==> config.mk <==
export PLATFORM = ihp-sg13g2
export DESIGN_NAME = spi_slave_param
export DESIGN_NICKNAME = d
export VERILOG_FILES = /design/src/rtl/spi_slave_param.sv
export SDC_FILE = /design/constraint.sdc
export NUM_CORES = 1
export LEC_CHECK = 0
export BUFFER_PORTS_ARGS = -buffer_cell sg13g2_buf_2
export CAP_MARGIN = 20
export CORE_UTILIZATION = 52
export DETAILED_ROUTE_END_ITERATION = 8
export GPL_TIMING_DRIVEN = 1
export PLACE_DENSITY = 0.77
export SETUP_SLACK_MARGIN = 0.1
export SKIP_CTS_REPAIR_TIMING = 1
export SLEW_MARGIN = 10
export SYNTH_ARGS = -nofsm -noshare
export SYNTH_HDL_FRONTEND = slang
export SYNTH_SLANG_ARGS = --single-unit
==> constraint.sdc <==
create_clock -name clk -period 1.15 [get_ports clk]
set_input_delay 0.23 -clock clk [delete_from_list [all_inputs] [get_ports clk]]
set_output_delay 0.23 -clock clk [all_outputs]
set_load 0.02 [all_outputs]
==> src/rtl/spi_slave_param.sv <==
// SPI slave with a 2-bit command header followed by a DATA_WIDTH payload.
// Command 0x -> write frame, 1x -> read-address or read-data frame, chosen
// by whether a read address has already been received. A read-data frame
// waits for tx_data and then returns it on miso.
// Optional feature: define SPI_SLAVE_ERR_CNT_EN to add the 8-bit err_cnt
// output, a saturating count of frame_err pulses.
module spi_slave_param #(
    parameter int DATA_WIDTH = 8,
    parameter bit MSB_FIRST  = 1'b1
) (
    input  logic                    clk,
    input  logic                    rst_n,
    input  logic                    ss_n,
    input  logic                    mosi,
    output logic                    miso,
    output logic [DATA_WIDTH+1:0]   rx_data,
    output logic                    rx_valid,
    input  logic [DATA_WIDTH-1:0]   tx_data,
    input  logic                    tx_valid,
    output logic                    busy,
`ifdef SPI_SLAVE_ERR_CNT_EN
    output logic                    frame_err,
    output logic [7:0]              err_cnt
`else
    output logic                    frame_err
`endif
);

    localparam int FW = DATA_WIDTH + 2;
    localparam int CW = $clog2(DATA_WIDTH + 1);

    typedef enum logic [2:0] {
        IDLE,
        CHK_CMD,
        WRITE,
        READ_ADD,
        READ_DATA
    } state_e;

    // Progress inside a frame state: receiving, waiting for read data,
    // returning read data, or finished and holding until ss_n rises.
    typedef enum logic [1:0] {
        PH_RX,
        PH_WAIT,
        PH_TX,
        PH_HOLD
    } phase_e;

    state_e                state_q, state_d;
    phase_e                phase_q, phase_d;
    logic [CW-1:0]         bitCnt_q, bitCnt_d;
    logic                  cmdHi_q, cmdHi_d;
    logic                  cmdLo_q, cmdLo_d;
    logic [DATA_WIDTH-1:0] rxShift_q, rxShift_d;
    logic [FW-1:0]         rxData_q, rxData_d;
    logic                  rxValid_q, rxValid_d;
    logic [DATA_WIDTH-1:0] txShift_q, txShift_d;
    logic [CW-1:0]         txLeft_q, txLeft_d;
    logic                  miso_q, miso_d;
    logic                  frameErr_q, frameErr_d;
    logic                  rdAddrSeen_q, rdAddrSeen_d;

    logic [DATA_WIDTH-1:0] rxShiftNext;
    logic                  txFirstBit;
    logic [DATA_WIDTH-1:0] txLoadShift;
    logic                  txNextBit;
    logic [DATA_WIDTH-1:0] txNextShift;

    // Bit-order dependent shifting for both directions.
    if (MSB_FIRST) begin : gMsbFirst
        assign rxShiftNext = {rxShift_q[DATA_WIDTH-2:0], mosi};
        assign txFirstBit  = tx_data[DATA_WIDTH-1];
        assign txLoadShift = {tx_data[DATA_WIDTH-2:0], 1'b0};
        assign txNextBit   = txShift_q[DATA_WIDTH-1];
        assign txNextShift = {txShift_q[DATA_WIDTH-2:0], 1'b0};
    end else begin : gLsbFirst
        assign rxShiftNext = {mosi, rxShift_q[DATA_WIDTH-1:1]};
        assign txFirstBit  = tx_data[0];
        assign txLoadShift = {1'b0, tx_data[DATA_WIDTH-1:1]};
        assign txNextBit   = txShift_q[0];
        assign txNextShift = {1'b0, txShift_q[DATA_WIDTH-1:1]};
    end

    // State and phase registers.
    always_ff @(posedge clk or negedge rst_n) begin
        if (!rst_n) begin
            state_q <= IDLE;
            phase_q <= PH_RX;
        end else begin
            state_q <= state_d;
            phase_q <= phase_d;
        end
    end

    // Datapath registers: counters, shifters, outputs and the read-address flag.
    always_ff @(posedge clk or negedge rst_n) begin
        if (!rst_n) begin
            bitCnt_q     <= '0;
            cmdHi_q      <= 1'b0;
            cmdLo_q      <= 1'b0;
            rxShift_q    <= '0;
            rxData_q     <= '0;
            rxValid_q    <= 1'b0;
            txShift_q    <= '0;
            txLeft_q     <= '0;
            miso_q       <= 1'b0;
            frameErr_q   <= 1'b0;
            rdAddrSeen_q <= 1'b0;
        end else begin
            bitCnt_q     <= bitCnt_d;
            cmdHi_q      <= cmdHi_d;
            cmdLo_q      <= cmdLo_d;
            rxShift_q    <= rxShift_d;
            rxData_q     <= rxData_d;
            rxValid_q    <= rxValid_d;
            txShift_q    <= txShift_d;
            txLeft_q     <= txLeft_d;
            miso_q       <= miso_d;
            frameErr_q   <= frameErr_d;
            rdAddrSeen_q <= rdAddrSeen_d;
        end
    end

    // Next-state logic: frame sequencing, bit capture, read-data return and aborts.
    always_comb begin
        state_d      = state_q;
        phase_d      = phase_q;
        bitCnt_d     = bitCnt_q;
        cmdHi_d      = cmdHi_q;
        cmdLo_d      = cmdLo_q;
        rxShift_d    = rxShift_q;
        rxData_d     = rxData_q;
        rxValid_d    = 1'b0;
        txShift_d    = txShift_q;
        txLeft_d     = txLeft_q;
        miso_d       = 1'b0;
        frameErr_d   = 1'b0;
        rdAddrSeen_d = rdAddrSeen_q;

        case (state_q)
            IDLE: begin
                if (!ss_n) begin
                    state_d   = CHK_CMD;
                    phase_d   = PH_RX;
                    bitCnt_d  = '0;
                    rxShift_d = '0;
                    txShift_d = '0;
                    txLeft_d  = '0;
                end
            end

            CHK_CMD: begin
                if (ss_n) begin
                    state_d    = IDLE;
                    frameErr_d = 1'b1;
                end else begin
                    cmdHi_d = mosi;
                    if (!mosi) begin
                        state_d = WRITE;
                    end else if (rdAddrSeen_q) begin
                        state_d = READ_DATA;
                    end else begin
                        state_d = READ_ADD;
                    end
                end
            end

            default: begin
                if (ss_n) begin
                    // Aborting is an error only while the frame still owes
                    // bits in either direction.
                    state_d = IDLE;
                    phase_d = PH_RX;
                    if ((phase_q == PH_RX) ||
                        ((phase_q == PH_TX) && (txLeft_q != '0))) begin
                        frameErr_d = 1'b1;
                    end
                end else begin
                    case (phase_q)
                        PH_RX: begin
                            bitCnt_d = bitCnt_q + CW'(1);
                            if (bitCnt_q == '0) begin
                                cmdLo_d = mosi;
                            end else begin
                                rxShift_d = rxShiftNext;
                            end
                            if (bitCnt_q == CW'(DATA_WIDTH)) begin
                                rxData_d  = {cmdHi_q, cmdLo_q, rxShiftNext};
                                rxValid_d = 1'b1;
                                if (state_q == READ_DATA) begin
                                    rdAddrSeen_d = 1'b0;
                                    phase_d      = PH_WAIT;
                                end else begin
                                    if (state_q == READ_ADD) begin
                                        rdAddrSeen_d = 1'b1;
                                    end
                                    phase_d = PH_HOLD;
                                end
                            end
                        end

                        PH_WAIT: begin
                            if (tx_valid) begin
                                miso_d    = txFirstBit;
                                txShift_d = txLoadShift;
                                txLeft_d  = CW'(DATA_WIDTH - 1);
                                phase_d   = PH_TX;
                            end
                        end

                        PH_TX: begin
                            if (txLeft_q == '0) begin
                                phase_d = PH_HOLD;
                            end else begin
                                miso_d    = txNextBit;
                                txShift_d = txNextShift;
                                txLeft_d  = txLeft_q - CW'(1);
                            end
                        end

                        default: begin
                        end
                    endcase
                end
            end
        endcase
    end

`ifdef SPI_SLAVE_ERR_CNT_EN
    logic [7:0] errCnt_q, errCnt_d;

    // Saturating count of aborted frames, stepped together with frame_err.
    always_comb begin
        errCnt_d = errCnt_q;
        if (frameErr_d && (errCnt_q != 8'hFF)) begin
            errCnt_d = errCnt_q + 8'd1;
        end
    end

    // Error counter register.
    always_ff @(posedge clk or negedge rst_n) begin
        if (!rst_n) begin
            errCnt_q <= 8'd0;
        end else begin
            errCnt_q <= errCnt_d;
        end
    end

    assign err_cnt = errCnt_q;
`endif

    assign miso      = miso_q;
    assign rx_data   = rxData_q;
    assign rx_valid  = rxValid_q;
    assign frame_err = frameErr_q;
    assign busy      = (state_q != IDLE);

endmodule

# == After elaboration in Yosys (flattened, before gate mapping) ==
# Index checks and enable logic that the tools add are counted.
# totals
register_bits,44
inputBits,13
out_inout_bits,14
word_cells,102
# op_classes
add_sub_neg,2
eq_ne,13
muxes,48
bitwise,3
reduce_logical,23
# op_table
operator,n
$mux 8,4
$pmux 8 s2,2
$mux 4,6
$pmux 4 s2,3
$mux 7,3
$mux 3,5
$pmux 7 s2,1
$mux 1,13
$mux 2,6
$reduce_and 4->1,3
$reduce_and 5->1,2
$reduce_bool 3->1,3
$logic_not 4->1,2
$ne 4x2->1 const B,2
$ne 3x2->1 const B,2
$pmux 2 s3,1
$pmux 3 s2,1
$reduce_and 6->1,1
$reduce_bool 5->1,1
$add 4x1->4 const B,1
$eq 4x4->1 const B,1
$ne 4x3->1 const B,1
$pmux 1 s2,2
$pmux 2 s2,1
other kinds (18),22

# == Logic depth before layout (Yosys ltp) ==
# Gate-level depths: netlist of run 1.
# depth
ltp_word,6
mapped_depth,6
mapped_depth_nobuf,4

# == Least setup slack after synthesis of run 1 ==
# Ideal clock, no wire load.
# synth_path
kind,reg-to-reg
start,register phase_q[1]
end,register txLeft_q[0]
setup_ns,0.122
t_arrival_ns,0.992
setup_slack_ns,0.036
path_stages_with_launch,7
path_cell_list,dfrbpq_1 -> nor2b_2 -> buf_8 -> a221oi_1 -> nor3_2 -> buf_8 -> mux2_1
# synth_between
elab_chain_cells,4
word_cells_on_any_way,9
# synth_lines
item,line_no,rtl
from (decl),50,"phase_e phase_q, phase_d;"
from (signal assigned),91,phase_q <= phase_d;
$eq 2x2->1 / $eq 2x1->1 (equally long branches),179,case (phase_q)
$pmux 4 s2,179,
$mux 4,169,if (ss_n) begin
$pmux 4 s2,140,case (state_q)
to (signal assigned),117,txLeft_q <= txLeft_d;
to (decl),58,"logic [CW-1:0] txLeft_q, txLeft_d;"
# Parallel ways exist; a longest one is shown, timed or not. The select of a mux whose other input is x is not followed.
# A chain may end at the register's enable or synchronous reset.

# == Worst setup path after layout of run 1 ==
# layout_path
start,register txLeft_q[2]
end,register txShift_q[7]
# layout_between
elab_chain_cells,3
# layout_lines
item,line_no,rtl
$logic_not 4->1,212,if (txLeft_q == '0) begin
$ne 3x2->1 (no source line),n/a,
$reduce_and 5->1 (no source line),n/a,
to (signal assigned),116,txShift_q <= txShift_d;
to (decl),57,"logic [DATA_WIDTH-1:0] txShift_q, txShift_d;"
# Every way passes these cells.

==> results.md, run 1 <==
- Placer Congestion: 0.455
- Req. time, crit path: between 1 and 1.5 ns
- Reg-to-reg slack, setup: 0.06 ns
- Comb pwr share: 30.0%
- Post-DRT Antenna Nets: 0
- Cell count after synthesis: 208
- Crit. path cell count: 5
- Total number of vias: 1,656
- Slew @ Worst Pin: 0.241 ns
- Internal Pwr Total: roughly 3800 uW
- Rel. slew slack: 90.4%
- IO Count: 27
- Synth top area cells: dfrbpq_1 (54%), mux2_1 (13%), nand2_1 (3.3%), a21oi_1 (3.3%), nor2b_1 (2.8%)
- CP endpoint kind: register
- Status: completed
- Cell with the most instances after synthesis: dfrbpq_1
- Switching Fraction: 25.2%
- Crit Path Class: reg2reg
- Mapped Avg Cell Area: 18.8 sq um
- IO buf count: 26
- Slowest cell on crit path: a221oi_1
- Mapped Nets: about 220
- Maximum vdd drop: between 8000 and 9000 uV
- Fin crit period: 1.09 ns
- CTS tree: built
- # H-tree levels: 3
- Hold WC Path Type: in2reg
- Setup violations, final: 0
- Seq/Total Area, Yosys: a little over half
- Vias in the first global route: 1,664
- CP cell instances: or4_1 > a221oi_1 > nor3_2 > buf_8 > mux2_2
- Clk pwr share: 12.9%
- CTS clk-pin slew, worst paths: ~0.050 ns
- Origin of the worst setup path: txLeft_q[2]
- LEAKAGE: approximately 0.18 uW
- Nets: between 200 and 300
- Starting Density: 54.6%
- Buffers & Inverters on Critical Path: 1
- Max Clock Skew: 0.00913 ns
- Synth top cells by count: dfrbpq_1 (43), mux2_1 (27), nand2_1 (18), a21oi_1 (14), nor2b_1 (12)
- Worst setup SP type: register
- Chip Width: 122 microns
- Worst r2r src: txLeft_q[2]
- Initial DRC Count: 84
- Crit path max-delay family: simple AND/OR/NAND/NOR gates
- Routed WL per cell: between 20 and 25 microns
- RSZ-0062 raised after global routing: true
- Post-route DRC: 0
- Most used flip-flop cell after synthesis: dfrbpq_1
- Largest net degree at the start of global routing: 9
- Fmax: 916 MHz
- Worst R2R End: txShift_q[7]
- Vias/cell: 5.85
- Worst Path Arrival: roughly 1.2 ns
- Post-Route WL: 6470 microns
- Yosys top cell area share: 54.0%
- Final Hold Slack: 0.232 ns
- Post-layout util: 64.8%
- Ratio of cells with drive above 1 in the final layout: 23.7%
- Final Hold Vio Count: 0
- Tap cells: 0
- Inserted Diodes: 0
- Synth Cell Area: 3900 sq um
- Pwr per Cell Area: 1100 nW/um^2
- TritonCTS Buffers: 9
- Sequential Power Share: 57.1%
- Max incr delay on CP: 0.24 ns
- Root buf cell: buf_4
- Die Height: between 100 and 150 microns
- Critical Path End: txShift_q[7]
- Yosys reg bits: 43
- Slew Limit Fails: 0
- Fin crit share: between 90% and 100%
- Die ar.: 14,800 sq um
- Row cnt: 22
- Synth Warn #: 1
- Worst-path maximum fanout: 8
- Clk sinks: 43
- Gr ovfl total: 0
- Synth-to-Final Area Change: 18.6%
- Core ar.: 7150 sq um
- Clk buf depth: 2
- Switch Pwr: between 1000 and 1500 uW
- Initial antenna violation count: 0
- Pre-antenna DRT Iters: 4
- Max-fanout violation count: 0
- Global-route wire length before repair: 9960 microns
- Unique masters post-synth: 30
- Hold path depth: 2
- DPL Wire Length: 4820 microns
- Max cap viols: 0
- Clock Latency Late Sink: 0.23 ns
- Synth area leader: dfrbpq_1
- Global-route usage over all layers: under 10%
- Reg2Reg Depth: 5
==> power by group through the flow <==
stage               Combinational [uW]  Sequential (uW)  Clock, uW
global placement                  1330             2900          0
floorplan                          967             2940          0
global route                      1670             2950        719
detailed placement                1360             2920          0
CTS                               1370             2890        673
finish                            1530             2900        655
==> how the worst min path moves through the flow <==
stage | startpoint | end | slack [ns]
floorplan | txLeft_q[3] | txLeft_q[3] | 0.25
global placement | txLeft_q[3] | txLeft_q[3] | 0.26
detailed placement | txLeft_q[3] | txLeft_q[3] | 0.27
CTS | mosi | cmdHi_q | 0.22
global route | mosi | rx_data[0] | 0.22
finish | mosi | cmdHi_q | 0.23
==> cell usage in the layout, fill, tap and decap left out, drive strengths merged <==
cell / Yosys / routed
inv: 11 / 16
a22oi: 3 / 3
o21ai: 11 / 11
and3: 1 / 1
nand4: 2 / 2
nor4: 2 / 2
nor2: 11 / 11
nor2b: 13 / 13
nand2b: 3 / 3
or4: 3 / 3
nand2: 18 / 18
or2: 5 / 5
a221oi: 2 / 2
or3: 4 / 4
a21oi: 15 / 15
nor3: 11 / 11
buf: 9 / 79
dfrbpq: 43 / 43
nand3: 9 / 9
and2: 4 / 4
mux2: 28 / 28
==> through the flow <==
stage                     power, uW  std cells  setup WS, ns  TNS (ns)  area (sq um)
after floorplan                3900        208         0.101         0          3910
after global placement         4240        257        0.0489         0          4280
after detailed placement       4280        257        0.0141         0          4280
after CTS                      4930        273        -0.227    -0.231          4450
after global routing           5340        283       0.00157         0          4630
final                          5080        283        0.0587         0          4630
==> cells by family (layout without fill, tap and decap cells) <==
| logic type | after synthesis | count (layout) | share of synthesized area [%] |
|---|---|---|---|
| AOI/OAI and AO/OA | 31 | 31 | 7.76 |
| buffers and inverters | 20 | 95 | 4.65 |
| DFF | 43 | 43 | 54.0 |
| muxes | 28 | 28 | 13.1 |
| and+or+nand+nor | 86 | 86 | 20.5 |
==> cell type report <==
| class | count | area (sq um) |
|---|---|---|
| fill | 372 | 2520 |
| sequential | 43 | 2120 |
| multi-input combinational | 145 | 1640 |
| timing repair buffer | 68 | 630 |
| clock buffer | 11 | 145 |
| inverter | 11 | 67.1 |
| clock inverter | 5 | 27.2 |
==> per-layer routing <==
layer   up-vias  global-route usage [%]  wire length (microns)
Metal3       12                    9.84                   2820
Metal1      906                       -                      -
Metal2      736                    15.4                   3590
Metal5        -                       0                     18
Metal4        2                       0                     29
==> state kept, by name, summed over array words and instances, names as in the netlist, 2 cells and up <==
register and flops:
txShift_q 7, phase_q 2, rx_data 10, state_q 3, txLeft_q 4, rxShift_q 7
bitCnt_q 4
Power figures use the tool's default switching activity.
==> run 2, diff against run 1 <==
--- a/config.mk
+++ b/config.mk
@@ -7,10 +7,10 @@
 export LEC_CHECK = 0
 export BUFFER_PORTS_ARGS = -buffer_cell sg13g2_buf_2
 export CAP_MARGIN = 20
-export CORE_UTILIZATION = 52
+export CORE_UTILIZATION = 45
 export DETAILED_ROUTE_END_ITERATION = 8
 export GPL_TIMING_DRIVEN = 1
-export PLACE_DENSITY = 0.77
+export PLACE_DENSITY = 0.68
 export SETUP_SLACK_MARGIN = 0.1
 export SKIP_CTS_REPAIR_TIMING = 1
 export SLEW_MARGIN = 10
==> run 2 against run 1 <==
Clock power hardly changed. Flip-flop and latch count stayed put. Sequential power hardly changed. Setup slack worse by 0.031 ns. Die area is 11% higher. Critical path depth is 1 higher. Core utilization is 8.2 points lower. Critical path type unchanged. Largest power group unchanged.
==> results.md, run 2 (same netlist as run 1, synthesis figures left out) <==
- Switch Pwr: about 1300 uW
- Post-route DRC: 0
- LEAKAGE: between 0.2 and 0.3 uW
- Die Height: between 100 and 150 microns
- Global-route usage over all layers: approximately 5.8%
- Number of flip-flops under the largest register name: 10
- Final Hold Slack: 0.228 ns
- Worst hold endpoint: cmdHi_q
- Reg2Reg Depth: 6
- Total number of vias: 1,664
- Status: completed
- Max-fanout violation count: 0
- Post-DRT Antenna Nets: 0
- Routed WL per cell: 22.7 microns
- Ratio of cells with drive above 1 in the final layout: between 20% and 30%
- Rel. slew slack: 90.8%
- Crit Path Class: reg2reg
- Worst Min Path Start: mosi
- Starting Density: 46.4%
- # H-tree levels: 3
- Slew Limit Fails: 0
- Worst slack, placed: 0.0426 ns
- Hold WC Path Type: in2reg
- Core ar.: roughly 8400 sq um
- Pre-antenna DRT Iters: 4
- Fillers: 445
- Row cnt: 24
- Post-Route WL: about 6600 microns
- Vias in the first global route: roughly 1,700
- Max Clock Skew: 0.00814 ns
- Inserted Diodes: 0
- Internal Pwr Total: between 3000 and 4000 uW
- Worst setup SP type: register
- Fmax: 891 MHz
- Tap cells: 0
- CTS tree: built
- Nets: 298
- Metal4 WL: 68 microns
- Maximum vdd drop: 5390 uV
- Fin crit share: 97.5%
- Metal2 wire length: 3630 microns
- Initial antenna violation count: 0
- Most frequent cells in the layout: buf_1 (38), dfrbpq_1 (35), buf_2 (31)
- TritonCTS Buffers: 9
- Worst Path Arrival: 1.24 ns
- Max cap viols: 0
- Reg-to-reg slack, setup: 0.03 ns
- IO buf count: 26
- Fin crit period: 1.12 ns
- Comb pwr share: between 30% and 40%
- Clk buf depth: 2
- Max Used Layer: Metal4
- RSZ-0062 raised after global routing: true
- CTS clk-pin slew, worst paths: 0.05 ns
- Global-route wire length before repair: 10,300 microns
- Die ar.: 16,400 sq um
- Vias/cell: ~5.7
- IO Count: 27
- Chip Width: 128 microns
- Largest net degree at the start of global routing: 9
- Most common cell after layout, fill and taps aside: buf_1
- Synth-to-Final Area Change: 21.9%
- Initial DRC Count: 73
- Clk pwr share: 12.6%
- Hold path depth: 2
- Sequential Power Share: 55.7%
- Req. time, crit path: 1.27 ns
- Final Hold Vio Count: 0
- Gr ovfl total: 0
- Setup total negative slack: 0 ns
- Setup violations, final: 0
- Metal3 WL: 2880 microns
- DPL Wire Length: 4730 microns
- CP endpoint kind: register
- Worst R2R End: txLeft_q[3]
- Setup WS post-layout: approximately 0.028 ns
- Worst r2r src: txLeft_q[0]
- Slew @ Worst Pin: 0.232 ns
- Switching Fraction: 25.3%
- Placer Congestion: 0.456
- Clock Latency Late Sink: around 0.23 ns
- Pwr per Cell Area: 1100 nW/um^2
- Root buf cell: buf_4
- Clk sinks: 43
- Worst-path maximum fanout: 4
run 2: cell count changes in the layout (fill, tap and decap cells not counted), sizes merged:
cell / before / now
buf: 79 / 86
run 2: cell type report:
class                           count  area (sq um)  area share [%]
Multi-Input combinational cell    145          1660            35.0
Inverter                           11          67.1            1.41
Clock buffer                       11           145            3.05
Sequential cell                    43          2120            44.6
Timing Repair Buffer               75           731            15.4
Clock inverter                      5          27.2           0.572
run 2: how the worst max path moves through the flow:
stage                 from           end  slack, ns
4_1_cts         state_q[0]          busy      -0.14
3_3_place_gp   txLeft_q[1]  txShift_q[1]       0.07
5_1_grt        txLeft_q[0]   txLeft_q[3]      -0.02
3_5_place_dp          ss_n    rx_data[7]       0.04
6_report       txLeft_q[0]   txLeft_q[3]       0.03
2_1_floorplan   phase_q[1]   txLeft_q[0]       0.10
run 2: power by group through the flow:
| stage | Clock, uW | Sequential (uW) | Combinational (uW) |
|---|---|---|---|
| final | 656 | 2900 | 1650 |
| after global routing | 740 | 2950 | 1810 |
| after CTS | 678 | 2900 | 1410 |
| after detailed placement | 0 | 2920 | 1410 |
| after global placement | 0 | 2920 | 1390 |
| after floorplan | 0 | 2940 | 967 |
run 2: critical path: stages, from the launching register on:
cell and delay, ns:
dfrbpq_1 0.19, or4_1 0.21, a221oi_1 0.23, nor3_2 0.12
buf_2 0.12, buf_1 0.08, a21oi_2 0.05
run 2: metrics by stage:
step / cells / total power (uW) / instance area, sq um / utilization, %
5_1_grt: 290 / 5490 / 4760 / 56.6
4_1_cts: 273 / 4990 / 4480 / 53.3
3_3_place_gp: 257 / 4300 / 4310 / 51.3
2_1_floorplan: 208 / 3900 / 3910 / -
3_5_place_dp: 257 / 4330 / 4310 / 51.3
6_report: 290 / 5210 / 4760 / 56.6
run 2: metal layers:
metal,up-vias,GRT usage (%)
Metal1,921,-
Metal2,725,14.3
Metal3,18,9.31
Metal4,0,0
Metal5,-,0
==> run 3, diff against run 2 <==
--- a/config.mk
+++ b/config.mk
@@ -8,6 +8,7 @@
 export BUFFER_PORTS_ARGS = -buffer_cell sg13g2_buf_2
 export CAP_MARGIN = 20
 export CORE_UTILIZATION = 45
+export CTS_BUF_LIST = sg13g2_buf_8
 export DETAILED_ROUTE_END_ITERATION = 8
 export GPL_TIMING_DRIVEN = 1
 export PLACE_DENSITY = 0.68
==> run 3 against run 2 <==
Sequential power barely moved. Clock power rose by 50%. Maximum frequency rose by 1.6%. Clock-buffer cell count fell by 2. Sequential share of layout area fell by 0.95 points. Worst hold slack improved by 0.057 ns. Flip-flop and latch count did not move. Core utilization rose by 1.2 points. Combinational power barely moved. Via count fell by 0.12%. Critical path type unchanged. Largest power group unchanged.
==> results.md, run 3 (same netlist as run 1, synthesis figures left out) <==
- Post-Layout Cell Count: 290
- Die ar.: around 16,000 sq um
- Worst Min Path Start: mosi
- Worst slack, placed: approximately 0.043 ns
- Tap cells: 0
- Final Hold Vio Count: 0
- Crit Path Class: reg2reg
- Worst r2r src: txLeft_q[0]
- CTS tree: built
- Req. time, crit path: 1.21 ns
- Buffers & Inverters on Critical Path: 2
- Worst Path Arrival: 1.16 ns
- Pre-antenna DRT Iters: 4
- RSZ-0062 raised after global routing: true
- Root buf cell: buf_8
- Setup WS post-layout: 0.0463 ns
- Core ar.: 8400 sq um
- Metal4 WL: 118 microns
- Post-route DRC: 0
- Setup violations, final: 0
- CP cell instances: or4_1 > a221oi_1 > nor3_2 > buf_2 > buf_1 > a21oi_2
- Max-fanout violation count: 0
- Worst-path maximum fanout: 4
- Max cap viols: 0
- Crit path max-delay family: simple AND/OR/NAND/NOR gates
- Vias/cell: 5.73
- Global-route wire length before repair: 10,300 microns
- Rel. slew slack: 90.9%
- Metal2 wire length: between 3000 and 4000 microns
- Slew @ Worst Pin: 0.229 ns
- Pwr per Cell Area: ~1100 nW/um^2
- TritonCTS Buffers: 9
- Clk sinks: 43
- # H-tree levels: 3
- Placer Congestion: 0.456
- Placed Instance Area: 4310 sq um
- Hold WC Path Type: in2reg
- Global-route usage over all layers: 5.83%
- Routed WL per cell: 22.3 microns
- Vias in the first global route: 1,691
- Post-DRT Antenna Nets: 0
- Slew Limit Fails: 0
- Post-Route WL: 6470 microns
- DPL Wire Length: 4730 microns
- Fin area: 4860 sq um
- Clk buf depth: 2
- Area of the multi-input gates: 1660 sq um
- Fillers: 442
- Placed insts: 257
- Seq. cell area: about 2100 sq um
- Max Clock Skew: ~0.0034 ns
- Most frequent cells in the layout: buf_1 (36), dfrbpq_1 (35), buf_2 (31)
- Most common cell after layout, fill and taps aside: buf_1
- Max incr delay on CP: 0.23 ns
- Fin crit share: about 96%
- Nets: 298
- Synth-to-Final Area Change: 24.5%
- Initial DRC Count: 116
- Fin crit period: 1.10 ns
- Inserted Diodes: 0
- IO Count: 27
- Fmax: 906 MHz
- Largest net degree at the start of global routing: 9
- Initial antenna violation count: 0
- LEAKAGE: between 0.2 and 0.3 uW
- Slowest cell on crit path: a221oi_1
- Die Height: about 130 microns
- CTS clk-pin slew, worst paths: 0.03 ns
- Gr ovfl total: 0
- Setup total negative slack: 0 ns
- IO buf count: 26
- Worst setup SP type: register
- Metal3 WL: 2780 microns
- Number of flip-flops under the largest register name: 10
- Maximum vdd drop: 13,800 uV
- Clock Latency Late Sink: 0.18 ns
- Power, Total: about 5600 uW
- Origin of the worst setup path: txLeft_q[0]
- CP endpoint kind: register
- Chip Width: ~130 microns
- Status: completed
- Total number of vias: roughly 1,700
- Starting Density: 46.4%
- Ratio of cells with drive above 1 in the final layout: 25.5%
- Row cnt: 24
## run 3: changes by cell type in the layout (fill, tap and decap cells not counted), sizes merged
cell | previous run | this run
inv | 16 | 18
buf | 86 | 84
## run 3: routing by layer
| metal | up-vias | part of all wire (%) | global-route usage (%) |
|---|---|---|---|
| Metal5 | - | 0 | 0 |
| Metal4 | 0 | 1.8 | 0 |
| Metal3 | 21 | 43 | 9.24 |
| Metal2 | 722 | 55 | 14.7 |
| Metal1 | 919 | - | - |
## run 3: through the flow
stage | utilization (%) | hold slack (ns)
after global routing | 57.8 | 0.281
after global placement | 51.3 | 0.270
after CTS | 54.3 | 0.278
after detailed placement | 51.3 | 0.286
final | 57.8 | 0.284
after floorplan | - | 0.253
## run 3: layout make-up
class / instances / share of cell area (%)
multi-input combinational: 145 / 34.2
clock inverter: 7 / 0.784
clock buffer: 9 / 4.37
sequential: 43 / 43.7
timing repair buffer: 75 / 15.5
inverter: 11 / 1.53
## run 3: path summary, 6_finish.rpt
check                         endpoint  cells past startpoint  slack, ns
setup / recovery           txLeft_q[3]                      6       0.05
hold / removal                 cmdHi_q                      2       0.28
setup reg to reg           txLeft_q[3]                      6       0.05
hold reg to reg            txLeft_q[3]                      2       0.31
max in group asynchronous   state_q[0]                      2       0.55
min in group asynchronous  txLeft_q[2]                      1       0.30
## run 3: where the power goes
| group | switching (uW) | internal (uW) |
|---|---|---|
| clock | 389 | 593 |
| sequential | 207 | 2700 |
| combinational | 768 | 902 |
| total | 1360 | 4190 |
